$ cat config.mk
export PLATFORM = asap7
export DESIGN_NAME = clint_mc_flat
export DESIGN_NICKNAME = d
export VERILOG_FILES = /design/src/rtl/clint_pkg.sv /design/src/rtl/clint_mc_if.sv /design/src/rtl/clint_prio_enc.sv /design/src/rtl/clint_mc.sv /design/src/flat_wrapper.sv
export SDC_FILE = /design/constraint.sdc
export NUM_CORES = 1
export LEC_CHECK = 0
export BUFFER_PORTS_ARGS = -buffer_cell BUFx2_ASAP7_75t_R
export CAP_MARGIN = 10
export CORE_ASPECT_RATIO = 2
export CORE_MARGIN = 3
export CORE_UTILIZATION = 39
export CORNER = WC
export DETAILED_ROUTE_END_ITERATION = 8
export PLACE_DENSITY = 0.79
export SLEW_MARGIN = 20
export SYNTH_ARGS = -nofsm -noshare
export SYNTH_HDL_FRONTEND = slang
export SYNTH_SLANG_ARGS = --single-unit
$ cat constraint.sdc
# times in ps, capacitances in fF
create_clock -name clk_i -period 470 [get_ports clk_i]
set_input_delay 70.5 -clock clk_i [delete_from_list [all_inputs] [get_ports clk_i]]
set_output_delay 70.5 -clock clk_i [all_outputs]
set_load 3 [all_outputs]
$ cat src/rtl/clint_pkg.sv
// Shared types and constants for the multi-source core-local interrupt controller.
package clint_pkg;

    typedef enum logic [2:0] {
        S_IDLE,
        S_W_EPC,
        S_W_CAUSE,
        S_W_STAT,
        S_R_STAT,
        S_ASSERT
    } state_e;

    localparam logic [11:0] CSR_MSTATUS = 12'h300;
    localparam logic [11:0] CSR_MEPC    = 12'h341;
    localparam logic [11:0] CSR_MCAUSE  = 12'h342;

    localparam logic [31:0] INST_ECALL  = 32'h0000_0073;
    localparam logic [31:0] INST_EBREAK = 32'h0010_0073;
    localparam logic [31:0] INST_MRET   = 32'h3020_0073;

    localparam int CAUSE_ECALL    = 11;
    localparam int CAUSE_EBREAK   = 3;
    localparam int IRQ_CAUSE_BASE = 16;

    localparam int MIE_BIT  = 3;
    localparam int MPIE_BIT = 7;

    // A single request line still needs a one-bit index.
    function automatic int idx_width(input int n);
        return (n > 1) ? $clog2(n) : 1;
    endfunction

endpackage

$ cat src/rtl/clint_mc_if.sv
// Output bundle of clint_mc: CSR write port, pipeline stall and fetch redirect with acks.
interface clint_mc_if #(
    parameter int XLEN  = 32,
    parameter int N_SRC = 4
);
    logic              clint_wen_o;
    logic [11:0]       clint_waddr_o;
    logic [XLEN-1:0]   clint_wdata_o;
    logic              clint_busy_o;
    logic              int_assert_o;
    logic [XLEN-1:0]   int_addr_o;
    logic [N_SRC-1:0]  int_ack_o;

    modport master (
        output clint_wen_o, clint_waddr_o, clint_wdata_o, clint_busy_o,
               int_assert_o, int_addr_o, int_ack_o
    );

    modport slave (
        input  clint_wen_o, clint_waddr_o, clint_wdata_o, clint_busy_o,
               int_assert_o, int_addr_o, int_ack_o
    );
endinterface

$ cat src/rtl/clint_prio_enc.sv
// Fixed-priority encoder over the masked interrupt lines; the lowest index wins.
module clint_prio_enc
    import clint_pkg::*;
#(
    parameter int N     = 4,
    parameter int IDX_W = idx_width(N)
) (
    input  logic [N-1:0]     req_i,
    output logic             valid_o,
    output logic [IDX_W-1:0] idx_o
);

    // NOTE: every variable written in always_comb gets a default first, so no path can infer a latch.
    always_comb begin
        valid_o = 1'b0;
        idx_o   = '0;
        // Walking downwards lets the lowest set line overwrite any higher one.
        for (int i = N - 1; i >= 0; i--) begin
            if (req_i[i]) begin
                valid_o = 1'b1;
                idx_o   = IDX_W'(i);
            end
        end
    end

endmodule

$ cat src/rtl/clint_mc.sv
// Multi-source CLINT: sequences mepc/mcause/mstatus writes for traps and mret, then redirects fetch.
// Optional vectored interrupt dispatch is compiled in with macro CLINT_VECTORED_EN.
module clint_mc
    import clint_pkg::*;
#(
    parameter int XLEN    = 32,
    parameter int N_SRC   = 4,
    parameter int CAUSE_W = 5
) (
    input  logic             clk_i,
    input  logic             rst_n_i,
    input  logic [31:0]      inst_i,
    input  logic [XLEN-1:0]  inst_addr_i,
    input  logic             jump_flag_i,
    input  logic [XLEN-1:0]  jump_addr_i,
    input  logic [XLEN-1:0]  csr_mtvec_i,
    input  logic [XLEN-1:0]  csr_mepc_i,
    input  logic [XLEN-1:0]  csr_mstatus_i,
    input  logic [XLEN-1:0]  csr_mie_i,
    input  logic [N_SRC-1:0] int_req_i,
    clint_mc_if.master       bus
);

    localparam int IDX_W = idx_width(N_SRC);

    state_e             state_q, state_d;
    logic [CAUSE_W-1:0] cause_q, cause_d;
    logic [XLEN-1:0]    epc_q, epc_d;
    logic               irq_q, irq_d;
    logic               mret_q, mret_d;
    logic [IDX_W-1:0]   idx_q, idx_d;

    logic [N_SRC-1:0]   masked_req;
    logic               irq_valid;
    logic [IDX_W-1:0]   irq_idx;
    logic [XLEN-1:0]    trap_addr;

    logic               wen, busy, asrt;
    logic [11:0]        waddr;
    logic [XLEN-1:0]    wdata, addr;
    logic [N_SRC-1:0]   ack;

    logic unused_bits;
    assign unused_bits = ^{csr_mie_i, csr_mtvec_i[1:0]};

    assign masked_req = int_req_i & csr_mie_i[IRQ_CAUSE_BASE +: N_SRC];

    clint_prio_enc #(.N(N_SRC), .IDX_W(IDX_W)) u_prio (
        .req_i   (masked_req),
        .valid_o (irq_valid),
        .idx_o   (irq_idx)
    );

`ifdef CLINT_VECTORED_EN
    always_comb begin
        trap_addr = {csr_mtvec_i[XLEN-1:2], 2'b00};
        if (irq_q && csr_mtvec_i[1:0] == 2'b01)
            trap_addr = trap_addr + {{(XLEN-CAUSE_W-2){1'b0}}, cause_q, 2'b00};
    end
`else
    assign trap_addr = {csr_mtvec_i[XLEN-1:2], 2'b00};
`endif

    // NOTE: sequential state uses non-blocking assignments so every register samples pre-edge values.
    always_ff @(posedge clk_i or negedge rst_n_i) begin
        if (!rst_n_i) begin
            state_q <= S_IDLE;
            cause_q <= '0;
            epc_q   <= '0;
            irq_q   <= 1'b0;
            mret_q  <= 1'b0;
            idx_q   <= '0;
        end else begin
            state_q <= state_d;
            cause_q <= cause_d;
            epc_q   <= epc_d;
            irq_q   <= irq_d;
            mret_q  <= mret_d;
            idx_q   <= idx_d;
        end
    end

    always_comb begin
        state_d = state_q;
        cause_d = cause_q;
        epc_d   = epc_q;
        irq_d   = irq_q;
        mret_d  = mret_q;
        idx_d   = idx_q;
        wen     = 1'b0;
        waddr   = '0;
        wdata   = '0;
        busy    = 1'b0;
        asrt    = 1'b0;
        addr    = '0;
        ack     = '0;

        unique case (state_q)
            S_IDLE: begin
                if (inst_i == INST_ECALL || inst_i == INST_EBREAK) begin
                    busy    = 1'b1;
                    cause_d = (inst_i == INST_ECALL) ? CAUSE_W'(CAUSE_ECALL) : CAUSE_W'(CAUSE_EBREAK);
                    epc_d   = inst_addr_i;
                    irq_d   = 1'b0;
                    mret_d  = 1'b0;
                    state_d = S_W_EPC;
                end else if (inst_i == INST_MRET) begin
                    busy    = 1'b1;
                    irq_d   = 1'b0;
                    mret_d  = 1'b1;
                    state_d = S_R_STAT;
                end else if (csr_mstatus_i[MIE_BIT] && irq_valid) begin
                    busy    = 1'b1;
                    cause_d = CAUSE_W'(IRQ_CAUSE_BASE + int'(irq_idx));
                    // An interrupt must resume at the redirect target, not the squashed instruction.
                    epc_d   = jump_flag_i ? jump_addr_i : inst_addr_i;
                    irq_d   = 1'b1;
                    mret_d  = 1'b0;
                    idx_d   = irq_idx;
                    state_d = S_W_EPC;
                end
            end
            S_W_EPC: begin
                busy    = 1'b1;
                wen     = 1'b1;
                waddr   = CSR_MEPC;
                wdata   = epc_q;
                state_d = S_W_CAUSE;
            end
            S_W_CAUSE: begin
                busy    = 1'b1;
                wen     = 1'b1;
                waddr   = CSR_MCAUSE;
                wdata   = {irq_q, {(XLEN-1-CAUSE_W){1'b0}}, cause_q};
                state_d = S_W_STAT;
            end
            S_W_STAT: begin
                busy            = 1'b1;
                wen             = 1'b1;
                waddr           = CSR_MSTATUS;
                wdata           = csr_mstatus_i;
                wdata[MPIE_BIT] = csr_mstatus_i[MIE_BIT];
                wdata[MIE_BIT]  = 1'b0;
                state_d         = S_ASSERT;
            end
            S_R_STAT: begin
                busy            = 1'b1;
                wen             = 1'b1;
                waddr           = CSR_MSTATUS;
                wdata           = csr_mstatus_i;
                wdata[MIE_BIT]  = csr_mstatus_i[MPIE_BIT];
                wdata[MPIE_BIT] = 1'b1;
                state_d         = S_ASSERT;
            end
            S_ASSERT: begin
                busy    = 1'b1;
                asrt    = 1'b1;
                addr    = mret_q ? csr_mepc_i : trap_addr;
                ack     = irq_q ? (N_SRC'(1) << idx_q) : '0;
                state_d = S_IDLE;
            end
            default: state_d = S_IDLE;
        endcase
    end

    assign bus.clint_wen_o   = wen;
    assign bus.clint_waddr_o = waddr;
    assign bus.clint_wdata_o = wdata;
    assign bus.clint_busy_o  = busy;
    assign bus.int_assert_o  = asrt;
    assign bus.int_addr_o    = addr;
    assign bus.int_ack_o     = ack;

endmodule
$ cat src/flat_wrapper.sv
// flat-port wrapper written by rule: the top's interface ports become plain ports
module clint_mc_flat import clint_pkg::*;
#(
    parameter int XLEN    = 32,
    parameter int N_SRC   = 4,
    parameter int CAUSE_W = 5
)
  (clk_i, rst_n_i, inst_i, inst_addr_i, jump_flag_i, jump_addr_i, csr_mtvec_i, csr_mepc_i, csr_mstatus_i, csr_mie_i, int_req_i, bus_clint_wen_o, bus_clint_waddr_o, bus_clint_wdata_o, bus_clint_busy_o, bus_int_assert_o, bus_int_addr_o, bus_int_ack_o);
  clint_mc_if #(.XLEN(XLEN), .N_SRC(N_SRC)) bus_i ();
  input  logic clk_i;
  input  logic rst_n_i;
  input  logic [31:0] inst_i;
  input  logic [XLEN-1:0] inst_addr_i;
  input  logic jump_flag_i;
  input  logic [XLEN-1:0] jump_addr_i;
  input  logic [XLEN-1:0] csr_mtvec_i;
  input  logic [XLEN-1:0] csr_mepc_i;
  input  logic [XLEN-1:0] csr_mstatus_i;
  input  logic [XLEN-1:0] csr_mie_i;
  input  logic [N_SRC-1:0] int_req_i;
  output wire logic [$bits(bus_i.clint_wen_o)-1:0] bus_clint_wen_o;
  output wire logic [$bits(bus_i.clint_waddr_o)-1:0] bus_clint_waddr_o;
  output wire logic [$bits(bus_i.clint_wdata_o)-1:0] bus_clint_wdata_o;
  output wire logic [$bits(bus_i.clint_busy_o)-1:0] bus_clint_busy_o;
  output wire logic [$bits(bus_i.int_assert_o)-1:0] bus_int_assert_o;
  output wire logic [$bits(bus_i.int_addr_o)-1:0] bus_int_addr_o;
  output wire logic [$bits(bus_i.int_ack_o)-1:0] bus_int_ack_o;
  assign bus_clint_wen_o = bus_i.clint_wen_o;
  assign bus_clint_waddr_o = bus_i.clint_waddr_o;
  assign bus_clint_wdata_o = bus_i.clint_wdata_o;
  assign bus_clint_busy_o = bus_i.clint_busy_o;
  assign bus_int_assert_o = bus_i.int_assert_o;
  assign bus_int_addr_o = bus_i.int_addr_o;
  assign bus_int_ack_o = bus_i.int_ack_o;
  clint_mc #(.XLEN(XLEN), .N_SRC(N_SRC), .CAUSE_W(CAUSE_W)) u_core (.clk_i(clk_i), .rst_n_i(rst_n_i), .inst_i(inst_i), .inst_addr_i(inst_addr_i), .jump_flag_i(jump_flag_i), .jump_addr_i(jump_addr_i), .csr_mtvec_i(csr_mtvec_i), .csr_mepc_i(csr_mepc_i), .csr_mstatus_i(csr_mstatus_i), .csr_mie_i(csr_mie_i), .int_req_i(int_req_i), .bus(bus_i));
endmodule
== After elaboration in Yosys (flattened, before gate mapping) ==
Cells that the tools add are included.

* Flip-flop bits (word level): 44
* Latch bits: 0
* Memory bits (writable): 0
* Memory bits (read-only): 0
* Input port bits: 231
* Output and inout port bits: 83
* Logic and storage cells: 70
* Memories kept: 0

* $add $sub $neg: 1
* Multiply operators: 0
* Divide/modulo/power cells: 0
* Order comparisons: 0
* Equality and inequality tests: 10
* Shift operators: 1
* Muxes and demuxes: 38
* Bitwise operators: 3
* Reductions and logical operators: 11

{| class="wikitable"
|+ Operators by type and width
! operator !! number
|-
| 2-to-1 mux 32 bit || 6
|-
| case mux 32 bit (4 select lines) || 1
|-
| == test 32 x 21 -> 1 bit, second input constant || 1
|-
| == test 32 x 30 -> 1 bit, second input constant || 1
|-
| == test 32 x 7 -> 1 bit, second input constant || 1
|-
| case mux 10 bit (3 select lines) || 1
|-
| 2-to-1 mux 1 bit || 15
|-
| 2-to-1 mux 5 bit || 3
|-
| 2-to-1 mux 4 bit || 3
|-
| case mux 3 bit (4 select lines) || 1
|-
| 2-to-1 mux 3 bit || 3
|-
| 2-to-1 mux 2 bit || 4
|-
| == test 3 x 2 -> 1 bit, second input constant || 2
|-
| == test 3 bit, second input constant || 2
|-
| adder 5 x 2 -> 5 bit, first input constant || 1
|-
| OR reduction 5 bit || 1
|-
| AND 4 bit || 1
|-
| != test 4 x 1 -> 1 bit, second input constant || 1
|-
| AND reduction 4 bit || 1
|-
| OR reduction 4 bit || 1
|-
| << shifter 1 x 2 -> 4 bit, first input constant || 1
|-
| == test 3 x 1 -> 1 bit, second input constant || 1
|-
| zero test 3 bit || 1
|-
| AND reduction 3 bit || 1
|-
| 9 further kinds || 10
|}

== Longest topological paths before layout ==
Gate-level depths: netlist of the first run.

* Depth after elaboration: 10
* Mapped depth: 8
* Mapped depth without buffers: 6

== Hierarchy ==
From an unflattened synthesis of the first run, not the netlist that was laid out.

* Cells, all modules: 491
* Area, all modules: 56.075 um^2

{| class="wikitable"
|+ By module, submodules not included
! module !! times used !! cells each !! area an instance (um^2) !! sequential area each (um^2)
|-
| clint_mc || 1 || 485 || 55.521 || 16.300
|-
| clint_prio_enc || 1 || 6 || 0.554 || 0.000
|}

== Least setup slack after synthesis of the first run ==
OpenSTA, ideal clock, no wires.

* Path kind: input-to-output
* Start: in inst_i[19]
* End: out bus_clint_busy_o
* Arrival time: 414.8 ps
* Required time: 399.5 ps
* Setup slack: -15.3 ps
* Stages on the path: 6
* Buffers on the path: 0
* Cell sequence: OR4x1 OR5x1 OR2x2 OR4x1 NAND2x1 OA21x2

* Word-level cells in the longest chain between the ends: 4
* Elaborated cells between the ends (all ways): 7
* Classes of those cells: eq/ne (3); mux (3); reduce/logical (1)

{| class="wikitable"
|+ RTL lines
! element !! RTL line !! source
|-
| start, declared || flat_wrapper.sv:12 || <nowiki>input logic [31:0] inst_i;</nowiki>
|-
| == test 32 x 30 -> 1 bit, or another cell as far along || clint_mc.sv:107 || <nowiki>end else if (inst_i == INST_MRET) begin</nowiki>
|-
| 2-to-1 mux 1 bit / logical OR 1 bit (equally long branches) || clint_mc.sv:107, clint_mc.sv:100 ||
|-
| 2-to-1 mux 1 bit (*) || clint_mc.sv:100 || <nowiki>if (inst_i == INST_ECALL || inst_i == INST_EBREAK) begin</nowiki>
|-
| case mux 1 bit (2 select lines) (*) || clint_mc.sv:98 || <nowiki>unique case (state_q)</nowiki>
|-
| end, declared || flat_wrapper.sv:24 || <nowiki>output wire logic [$bits(bus_i.clint_busy_o)-1:0] bus_clint_busy_o;</nowiki>
|}

Every way passes the cells marked *; elsewhere a longest branch is shown, timed or not.

== Worst setup path in the final report of the first run ==
* Start: reg u_core.state_q[0]
* End: out bus_clint_wdata_o[22]

* Word-level cells in the longest chain between the ends: 2
* Elaborated cells between the ends (all ways): 5
* Classes of those cells: eq/ne (4); mux (1)

{| class="wikitable"
|+ RTL lines
! element !! RTL line !! source
|-
| start, declared || clint_mc.sv:26 || <nowiki>state_e state_q, state_d;</nowiki>
|-
| start signal, assigned || clint_mc.sv:74 || <nowiki>state_q <= state_d;</nowiki>
|-
| == test 3 bit, or another cell as far along || clint_mc.sv:98 ||
|-
| case mux 32 bit (4 select lines) (*) || clint_mc.sv:98 ||
|-
| end, declared || flat_wrapper.sv:23 || <nowiki>output wire logic [$bits(bus_i.clint_wdata_o)-1:0] bus_clint_wdata_o;</nowiki>
|}

Marked as above.

==> results of run 1 <==
==> final timing paths <==
| kind | startpoint | to | slack, ps | cells after the start |
|---|---|---|---|---|
| min in group clk_i | inst_i[20] | u_core.cause_q[3]$_DFFE_PN0P_ | 24 | 3 |
| worst min register to register | u_core.cause_q[3]$_DFFE_PN0P_ | u_core.cause_q[3]$_DFFE_PN0P_ | 85 | 1 |
| worst min-delay path | rst_n_i | u_core.epc_q[14]$_DFFE_PN0P_ | 17 | 2 |
| max in group asynchronous | rst_n_i | u_core.state_q[2]$_DFFE_PN0P_ | 318 | 3 |
| worst max register to register | u_core.state_q[0]$_DFFE_PN0P_ | u_core.epc_q[23]$_DFFE_PN0P_ | -10 | 9 |
| worst max-delay path | u_core.state_q[0]$_DFFE_PN0P_ | bus_clint_wdata_o[22] | -43 | 6 |
==> sequential cells by signal (all words and copies together), names as in the netlist <==
| signal | count |
|---|---|
| u_core.cause_q | 4 |
| u_core.epc_q | 32 |
| u_core.idx_q | 2 |
| u_core.irq_q | 1 |
| u_core.mret_q | 1 |
| u_core.state_q | 3 |
==> repair_timing <==
action,CTS,global route
gates cloned,2,13
gates resized for setup,82,182
endpoints found under the hold margin,14,0
hold buffers,1,0
setup buffers,10,20
pin swaps,8,51
endpoints found under the setup margin,71,91
==> power by group through the flow <==
stage          Sequential, mW  Combinational, mW  Clock (mW)
3_5_place_dp            0.165              0.412           0
5_1_grt                 0.164              0.615      0.0435
4_1_cts                 0.162              0.453      0.0413
3_3_place_gp            0.164              0.406           0
2_1_floorplan           0.161              0.292           0
6_report                0.162              0.594      0.0411
==> layout make-up <==
class / instances / area [um^2] / area share
Clock buffer: 6 / 0.583 / 0.00637
Inverter: 56 / 2.52 / 0.0275
Multi-Input combinational cell: 307 / 34.1 / 0.372
Tie cell: 50 / 2.19 / 0.0239
Sequential cell: 43 / 16.3 / 0.178
Tap cell: 122 / 3.56 / 0.0388
Timing Repair Buffer: 346 / 32.4 / 0.353
==> metrics by stage <==
stage | utilization | worst slack [ps] | instances | setup TNS [ps]
final | 0.669 | -42.6 | 930 | -1684
after global routing | 0.669 | -49.8 | 930 | -2510
after CTS | 0.600 | -31.5 | 899 | -817
after detailed placement | 0.577 | -40.3 | 880 | -1386
after global placement | 0.577 | -35.4 | 880 | -1231
after floorplan | - | 3.55 | 505 | 0
==> logic make-up after synthesis <==
| kind of cell | synth area share |
|---|---|
| compound gates | 0.392 |
| simple gates | 0.189 |
| buf+inv | 0.116 |
| flops | 0.298 |
| other cells | 0.00160 |
| xor+xnor | 0.00294 |
==> per-layer routing <==
layer / vias up / routed length [um]
M1: 2259 / -
M2: 3120 / 734
M3: 545 / 1190
M4: 154 / 451
M5: 2 / 324
M6: 0 / 0
M7: - / 0
==> placed cells by master (no fill, tap or decap), drive strengths merged, types with 4 or more instances in the layout <==
master and count:
OR2 8, BUF 352, TIELO 7, AO22 38
INV 56, OR4 10, DFFASRHQN 43, AND4 4
AO221 32, AND3 6, NAND2 4, TIEHI 43
AOI21 5, AO21 73, OR3 4, AND2 69
NOR2 6, OA21 35
==> out/results.ini, run 1 <==
[synth]
synthTopCellsByArea = DFFASRHQNx1, AO21x1, AND2x2, AO22x1, AO221x1
ys_types = 28
ys_top_cells_by_count = AO21x1, AND2x2, INVx1, BUFx2, DFFASRHQNx1
async_flop_share = 1.00
synth_top_flop_cell = DFFASRHQNx1
postSynthCellCount = 457
synth-seq-cells = 43
synth_area_leader_cell = DFFASRHQNx1
netlist_area_um2 = 54.6
postSynthAreaPerCell_um2 = 0.120
yosysSeqAreaShare = 0.298
yosys_warnings = 1
synth.top_cell.area_share = 0.298
yosysMostFrequentCell = AO21x1

[final_layout]
syn_to_final_growth_pct = 67.7
fillers = 719
layout.nets = 1040
antenna_cells = 0
fin_area_um2 = 91.6
drive_gt1_frac = 0.625

[placed_design]
routabilityCongestion = 0.552
post_dp_cell_area_um2 = 79.0
hpwl_um = 2100
port_buffers = 276

[power]
vdd_drop_max_mv = 3.76
power.share.sequential = 0.203
switching_share = 0.383
p_leak_nw = 1320
p_int_mw = 0.491
p_sw_mw = 0.305
power_density_nw_per_um2 = 8700
combPwrFrac = 0.745
p_clk_frac = 0.052
p_total_mw = 0.797

[critical_path]
crit_type = register to output pin
worstPathCellList = NAND2x1, NOR2x1, AO21x2, BUFx6f, AO22x2, BUFx6f
cp.arrival_ps = 442
cp_max_fo = 7
critPathLaunchType = register
crit_path_frequent_cell = BUFx6f
critPathTopFamily = flip-flops
slowest_stage = DFFASRHQNx1
cp-end-kind = output pin
worstPathRequired_ps = 400
crit_path_max_incr_delay_ps = 116
crit_buf_inv = 2

[timing]
setup_violations = 80
fin_crit_sh = 1.09
fin_skew_ps = 4.85
max-slew-margin-rel = 0.519
maxSlewViolCount = 0
final.setup.worst_slack_ps = -42.6
rsz0062_at_grt = yes
clock.fmax_mhz = 1950
hold_viol = 0
hold_slack_ps = 17.3
tightest_slew_ps = 154
timing.final.crit_period_ps = 513

[global_routing]
grt_usage = 0.0857
grt_pass1_vias = 5750
use_m4 = 0.0663
top_usage_layer = M3
grt_start_max_net_pins = 38
global_route.usage.m2 = 0.136
grt.overflow.total = 0
grt_pass1_wl_um = 3450
m3_usage = 0.158

[routing]
routedWlPerCell_um = 2.90
vias = 6080
drt-pass1-iter-count = 4
postRouteAntennaNets = 0
wirelength_um = 2700
viasPerCell = 6.54
drc = 0
drtIter0Drc = 115

[clock_tree]
cts_buffers = 5
clk_pin_slew_ps = 34
cts_sinks = 43
clock_path_buffers = 2
tritoncts = built
root_buffer = BUFx4
clock_latency_ps = 81
h-tree-depth = 2

[floorplanning]
die_w_um = 14.4
core_area_um2 = 137
initial_core_util = 0.399
rows = 61
die_y_um = 22.7
fp.dieArea_um2 = 327
io_pins = 314

[min_path]
hold_path.class = input pin to asynchronous set/reset pin

[outcome]
violations = setup timing
status = finished, violations left

[flow_run]
drv_cap = 0

(Power assumes the default switching activity.)
==> run 2, diff against run 1 <==
SETUP_SLACK_MARGIN = 20.0   (was unset)
==> run 2 against run 1 <==
The flow still finishes with violations (setup timing). Sequential cell count unchanged. Die area unchanged. Utilization decreased by 1.2 points. Sequential power about the same. Clock-buffer cell count increased by 1. Non-clock buffer count decreased by 19. Sequential share of layout area increased by 0.31 points. Fmax increased by 0.72%. Total power decreased by 2.0%. Critical endpoint is now bus_clint_wdata_o[19]. Largest cell class unchanged.
==> out/results.ini, run 2 (synthesis gave the netlist of run 1 again) <==
[timing]
rsz0062_at_grt = yes
final.setup.worst_slack_ps = -38.9  ; +3.67 ps
tightest_slew_ps = 191  ; +36.6 ps
max-slew-margin-rel = 0.405  ; -0.114
hold_viol = 0  ; unchanged
timing.final.crit_period_ps = 509  ; -3.67 ps
fin_crit_sh = 1.08  ; -0.00782
fin_skew_ps = 4.47  ; -0.383 ps
clock.fmax_mhz = 1970  ; +0.72%
maxSlewViolCount = 0  ; unchanged
setup_violations = 71  ; -11%

[clock_tree]
clock_path_buffers = 2  ; unchanged
clock_latency_ps = 81  ; about the same
clk_pin_slew_ps = 35  ; about the same
tritoncts = built
cts_hold_buffers = 0  ; -1
root_buffer = BUFx4
h-tree-depth = 2  ; unchanged
cts_sinks = 43  ; unchanged
cts_buffers = 5  ; unchanged

[flow_run]
drv_cap = 0  ; unchanged

[critical_path]
critPathLaunchType = register
worstReg2RegEnd = u_core.epc_q[14]$_DFFE_PN0P_
cp.arrival_ps = 438  ; -4 ps
worstRegToRegCells = 7  ; -2
crit_end = bus_clint_wdata_o[19]
rrSetupSlack_ps = 25  ; +35 ps
cp-startpoint = u_core.state_q[1]$_DFFE_PN0P_
cp-end-kind = output pin
cp_max_fo = 7  ; unchanged
worstPathRequired_ps = 400  ; about the same
crit_type = register to output pin
r2r_start = u_core.state_q[0]$_DFFE_PN0P_

[placed_design]
routabilityCongestion = 0.566  ; +2.6%
dp_slack_ps = -34.0  ; +6.39 ps
port_buffers = 276  ; unchanged
post_dp_cell_area_um2 = 79.1  ; +0.18%
hpwl_um = 2070  ; -1.2%
placed_cells_incl_taps = 880  ; unchanged

[floorplanning]
rows = 61  ; unchanged
die_y_um = 22.7  ; unchanged
fp.dieArea_um2 = 327  ; unchanged
die_w_um = 14.4  ; unchanged
io_pins = 314  ; unchanged
initial_core_util = 0.399  ; unchanged
core_area_um2 = 137  ; unchanged

[global_routing]
grt_pass1_wl_um = 3630  ; +5.2%
grt_usage = 0.0913  ; +0.00568
grt_start_max_net_pins = 37  ; -2.6%
grt.overflow.total = 0  ; unchanged
grt_pass1_vias = 5927  ; +3.1%

[routing]
postRouteAntennaNets = 0  ; unchanged
routedWlPerCell_um = 2.90  ; about the same
drt-pass1-iter-count = 4  ; unchanged
drc = 0  ; unchanged
wirelength_um = 2650  ; -1.9%
vias = 5984  ; -1.6%
drtIter0Drc = 135  ; +17%
viasPerCell = 6.56  ; +0.36%

[final_layout]
fillers = 706  ; -1.8%
layout_common_cells = BUFx2, BUFx6f, AO21x1, INVx1, AND2x2
antenna_cells = 0  ; unchanged
top_register = u_core.epc_q
layout.nets = 1021  ; -1.8%
final_common_cell = BUFx2
largest_reg_flops = 32  ; unchanged
drive_gt1_frac = 0.609  ; -0.0161
fin_cells = 912  ; -1.9%
top_regs = u_core.epc_q (32), u_core.cause_q (4), u_core.state_q (3)
fin_area_um2 = 90.0  ; -1.7%
syn_to_final_growth_pct = 64.7

[outcome]
violations = setup timing
status = finished, violations left

[power]
p_total_mw = 0.782  ; -2.0%
vdd_drop_max_mv = 3.24  ; -14%
p_leak_nw = 1280  ; -3.1%
power_density_nw_per_um2 = 8680  ; -0.22%

[min_path]
hold_path.class = input pin to asynchronous set/reset pin

run 2: stage by stage:
step	util	setup TNS, ps	hold WS [ps]
2_1_floorplan	-	0	42.3
3_3_place_gp	0.578	-885	83.4
3_5_place_dp	0.578	-996	83.5
4_1_cts	0.647	-1652	17.4
5_1_grt	0.657	-2761	20.7
6_report	0.657	-1906	18.2
run 2: area by class of cell:
class	instances	area (um^2)	area share
Inverter	56	2.46	0.0274
Timing Repair Buffer	327	30.7	0.341
Sequential cell	43	16.3	0.181
Clock buffer	7	0.889	0.00988
Tie cell	50	2.19	0.0243
Multi-Input combinational cell	307	33.9	0.377
Tap cell	122	3.56	0.0395
run 2: where the power goes:
| part | switching (mW) | total [mW] | internal (mW) |
|---|---|---|---|
| Sequential | 0.0164 | 0.162 | 0.145 |
| Clock | 0.0255 | 0.0532 | 0.0276 |
| Combinational | 0.254 | 0.567 | 0.312 |
run 2: critical path, cell delays in order, from the launching register on:
cell and delay, ps:
DFFASRHQNx1 116, BUFx3 44, BUFx6f 29, AND3x4 53, BUFx6f 38, AO22x1 41, BUFx3 34
run 2: worst min-delay path by stage:
stage | start | to | slack, ps | cells past startpoint
5_1_grt | rst_n_i | u_core.epc_q[16]$_DFFE_PN0P_ | 21 | 1
6_report | rst_n_i | u_core.epc_q[9]$_DFFE_PN0P_ | 18 | 1
3_3_place_gp | u_core.cause_q[3]$_DFFE_PN0P_ | u_core.cause_q[3]$_DFFE_PN0P_ | 83 | 1
4_1_cts | rst_n_i | u_core.epc_q[9]$_DFFE_PN0P_ | 17 | 1
2_1_floorplan | rst_n_i | u_core.cause_q[0]$_DFFE_PN0P_ | 42 | 0
3_5_place_dp | u_core.cause_q[3]$_DFFE_PN0P_ | u_core.cause_q[3]$_DFFE_PN0P_ | 83 | 1
run 2: timing repair:
item                                   CTS  global route
resized for setup                      214            22
gates cloned                             8             2
endpoints found under the hold margin    0             0
pin swaps                               49             8
setup endpoints to repair               75           103
setup buffers                           13             2
run 2: layer usage:
metal | vias up | wire (um) | part of all wire | GRT usage
M6 | 0 | 0 | 0 | 0
M5 | 0 | 363 | 0.14 | 0.0757
M3 | 554 | 1100 | 0.42 | 0.168
M2 | 3046 | 736 | 0.28 | 0.143
M7 | - | 0 | 0 | 0
M4 | 162 | 442 | 0.17 | 0.0690
M1 | 2222 | - | - | -
==> run 3, diff against run 2 <==
RECOVER_POWER = 100   (was unset)
==> run 3 against run 2 <==
The flow still finishes with violations (setup timing). Wire length about the same. Fmax barely moved. First-iteration DRC count down 2.2%. Cell count unchanged. Combinational power is essentially flat. Sequential cell count unchanged. Clock power about the same. Die area did not move. Register-to-register slack worse by 17 ps. Clock-buffer cell count unchanged. Cell area fell by 0.15%. Hold slack got worse by 0.071 ps.
==> out/results.ini, run 3 (synthesis gave the netlist of run 1 again) <==
[outcome]
status = finished, violations left
violations = setup timing

[power]
vdd_drop_max_mv = 3.24  ; about the same
p_leak_nw = 1280  ; -0.22%
power.share.sequential = 0.207  ; about the same
p_clk_frac = 0.068  ; about the same
power_density_nw_per_um2 = 8670  ; -0.14%
combPwrFrac = 0.725  ; about the same
switching_share = 0.379  ; +0.000621
p_int_mw = 0.483  ; -0.38%
p_sw_mw = 0.295  ; -0.12%

[floorplanning]
die_y_um = 22.7  ; unchanged
core_area_um2 = 137  ; unchanged
die_w_um = 14.4  ; unchanged
io_pins = 314  ; unchanged
rows = 61  ; unchanged
fp.dieArea_um2 = 327  ; unchanged
initial_core_util = 0.399  ; unchanged

[clock_tree]
cts_hold_buffers = 0  ; unchanged
cts_buffers = 5  ; unchanged
h-tree-depth = 2  ; unchanged
clock_latency_ps = 81  ; about the same
clk_pin_slew_ps = 35  ; about the same
cts_sinks = 43  ; unchanged
clock_path_buffers = 2  ; unchanged
tritoncts = built
root_buffer = BUFx4

[timing]
hold_slack_ps = 18.2  ; -0.0706 ps
timing.final.crit_period_ps = 509  ; -0.170 ps
setup_violations = 71  ; unchanged
fin_skew_ps = 4.53  ; +0.0647 ps
hold_viol = 0  ; unchanged
tightest_slew_ps = 190  ; -0.394 ps
fin_crit_sh = 1.08  ; about the same
max-slew-margin-rel = 0.406  ; +0.00123
final.setup.worst_slack_ps = -38.7  ; +0.171 ps
maxSlewViolCount = 0  ; unchanged
clock.fmax_mhz = 1970  ; about the same
rsz0062_at_grt = yes

[final_layout]
top_regs = u_core.epc_q (32), u_core.cause_q (4), u_core.state_q (3)
register_area_um2 = 16.3  ; unchanged
layout.nets = 1021  ; unchanged
largest_reg_flops = 32  ; unchanged
fin_area_um2 = 89.9  ; -0.15%
fillers = 708  ; +0.28%
drive_gt1_frac = 0.609  ; unchanged
multi_input_area_um2 = 33.8  ; -0.26%
final_common_cell = BUFx2
layout_common_cells = BUFx2, BUFx6f, AO21x1, INVx1, AND2x2
antenna_cells = 0  ; unchanged
syn_to_final_growth_pct = 64.5
top_register = u_core.epc_q

[critical_path]
cp_max_fo = 7  ; unchanged
cp-end-kind = output pin
cp.arrival_ps = 438  ; about the same
worstRegToRegCells = 7  ; unchanged
worstPathRequired_ps = 400  ; about the same
cp-startpoint = u_core.state_q[1]$_DFFE_PN0P_
rrSetupSlack_ps = 8  ; -17 ps
critPathLaunchType = register
r2r_start = u_core.state_q[0]$_DFFE_PN0P_
crit_type = register to output pin

[min_path]
hold_path.class = input pin to asynchronous set/reset pin

[placed_design]
port_buffers = 276  ; unchanged
routabilityCongestion = 0.566  ; unchanged
hpwl_um = 2070  ; unchanged
post_dp_cell_area_um2 = 79.1  ; unchanged

[global_routing]
grt_start_max_net_pins = 37  ; unchanged
grt_usage = 0.0913  ; unchanged
top_usage_layer = M3
grt.overflow.total = 0  ; unchanged
grt_pass1_wl_um = 3630  ; unchanged
m3_usage = 0.168  ; unchanged
grt_pass1_vias = 5927  ; unchanged
use_m4 = 0.0690  ; unchanged
global_route.usage.m2 = 0.143  ; unchanged

[routing]
postRouteAntennaNets = 0  ; unchanged
routedWlPerCell_um = 2.90  ; about the same
drc = 0  ; unchanged
viasPerCell = 6.57  ; about the same
drtIter0Drc = 132  ; -2.2%
wl_m2_um = 735  ; -0.14%
dr_wl_m4_um = 443  ; +0.23%
wirelength_um = 2650  ; about the same
vias = 5989  ; +0.084%
wl_m3_um = 1100  ; about the same
drt-pass1-iter-count = 4  ; unchanged

[flow_run]
drv_cap = 0  ; unchanged

run 3: power groups by stage:
stage          Combinational (mW)  Clock (mW)  Sequential, mW
3_3_place_gp                0.405           0           0.164
5_1_grt                     0.587      0.0557           0.163
2_1_floorplan               0.293           0           0.161
6_report                    0.565      0.0531           0.162
3_5_place_dp                0.409           0           0.165
4_1_cts                     0.545      0.0536           0.162
run 3: final timing paths:
| check | end |
|---|---|
| max | bus_clint_wdata_o[19] |
| min | u_core.epc_q[9]$_DFFE_PN0P_ |
| max reg2reg | u_core.epc_q[14]$_DFFE_PN0P_ |
| min reg2reg | u_core.cause_q[3]$_DFFE_PN0P_ |
| max in group asynchronous | u_core.irq_q$_DFFE_PN0P_ |
| min in group clk_i | u_core.cause_q[3]$_DFFE_PN0P_ |
run 3: worst max-delay path: stages, from the launching register on:
cell and delay, ps:
DFFASRHQNx1 116, BUFx3 44, BUFx6f 29, AND3x4 53
BUFx6f 38, AO22x1 41, BUFx3 34
run 3: what timing repair did:
action	in CTS	in global routing
setup buffers	13	2
pin swaps	49	8
gates resized for setup	214	22
cloned	8	2
endpoints found under the setup margin	75	103
run 3: routing by layer:
metal / vias to the layer above / share of wire
M7: - / 0
M2: 3051 / 0.28
M4: 162 / 0.17
M6: 0 / 0
M3: 554 / 0.42
M5: 0 / 0.14
M1: 2222 / -
run 3: layout make-up:
type | count | area share
tie | 50 | 0.0243
timing repair buffer | 327 | 0.341
inverter | 56 | 0.0274
multi-input combinational | 307 | 0.376
tap | 122 | 0.0396
sequential | 43 | 0.181
clock buffer | 7 | 0.00990
run 3: metrics by stage:
| stage | worst slack (ps) | power, mW | instances | util | TNS (ps) |
|---|---|---|---|---|---|
| after floorplan | 8.70 | 0.453 | 505 | - | 0 |
| after global placement | -32.0 | 0.569 | 880 | 0.578 | -885 |
| after detailed placement | -34.0 | 0.574 | 880 | 0.578 | -996 |
| after CTS | -37.6 | 0.760 | 908 | 0.647 | -1652 |
| after global routing | -52.6 | 0.806 | 912 | 0.656 | -2761 |
| final | -38.7 | 0.779 | 912 | 0.656 | -1888 |
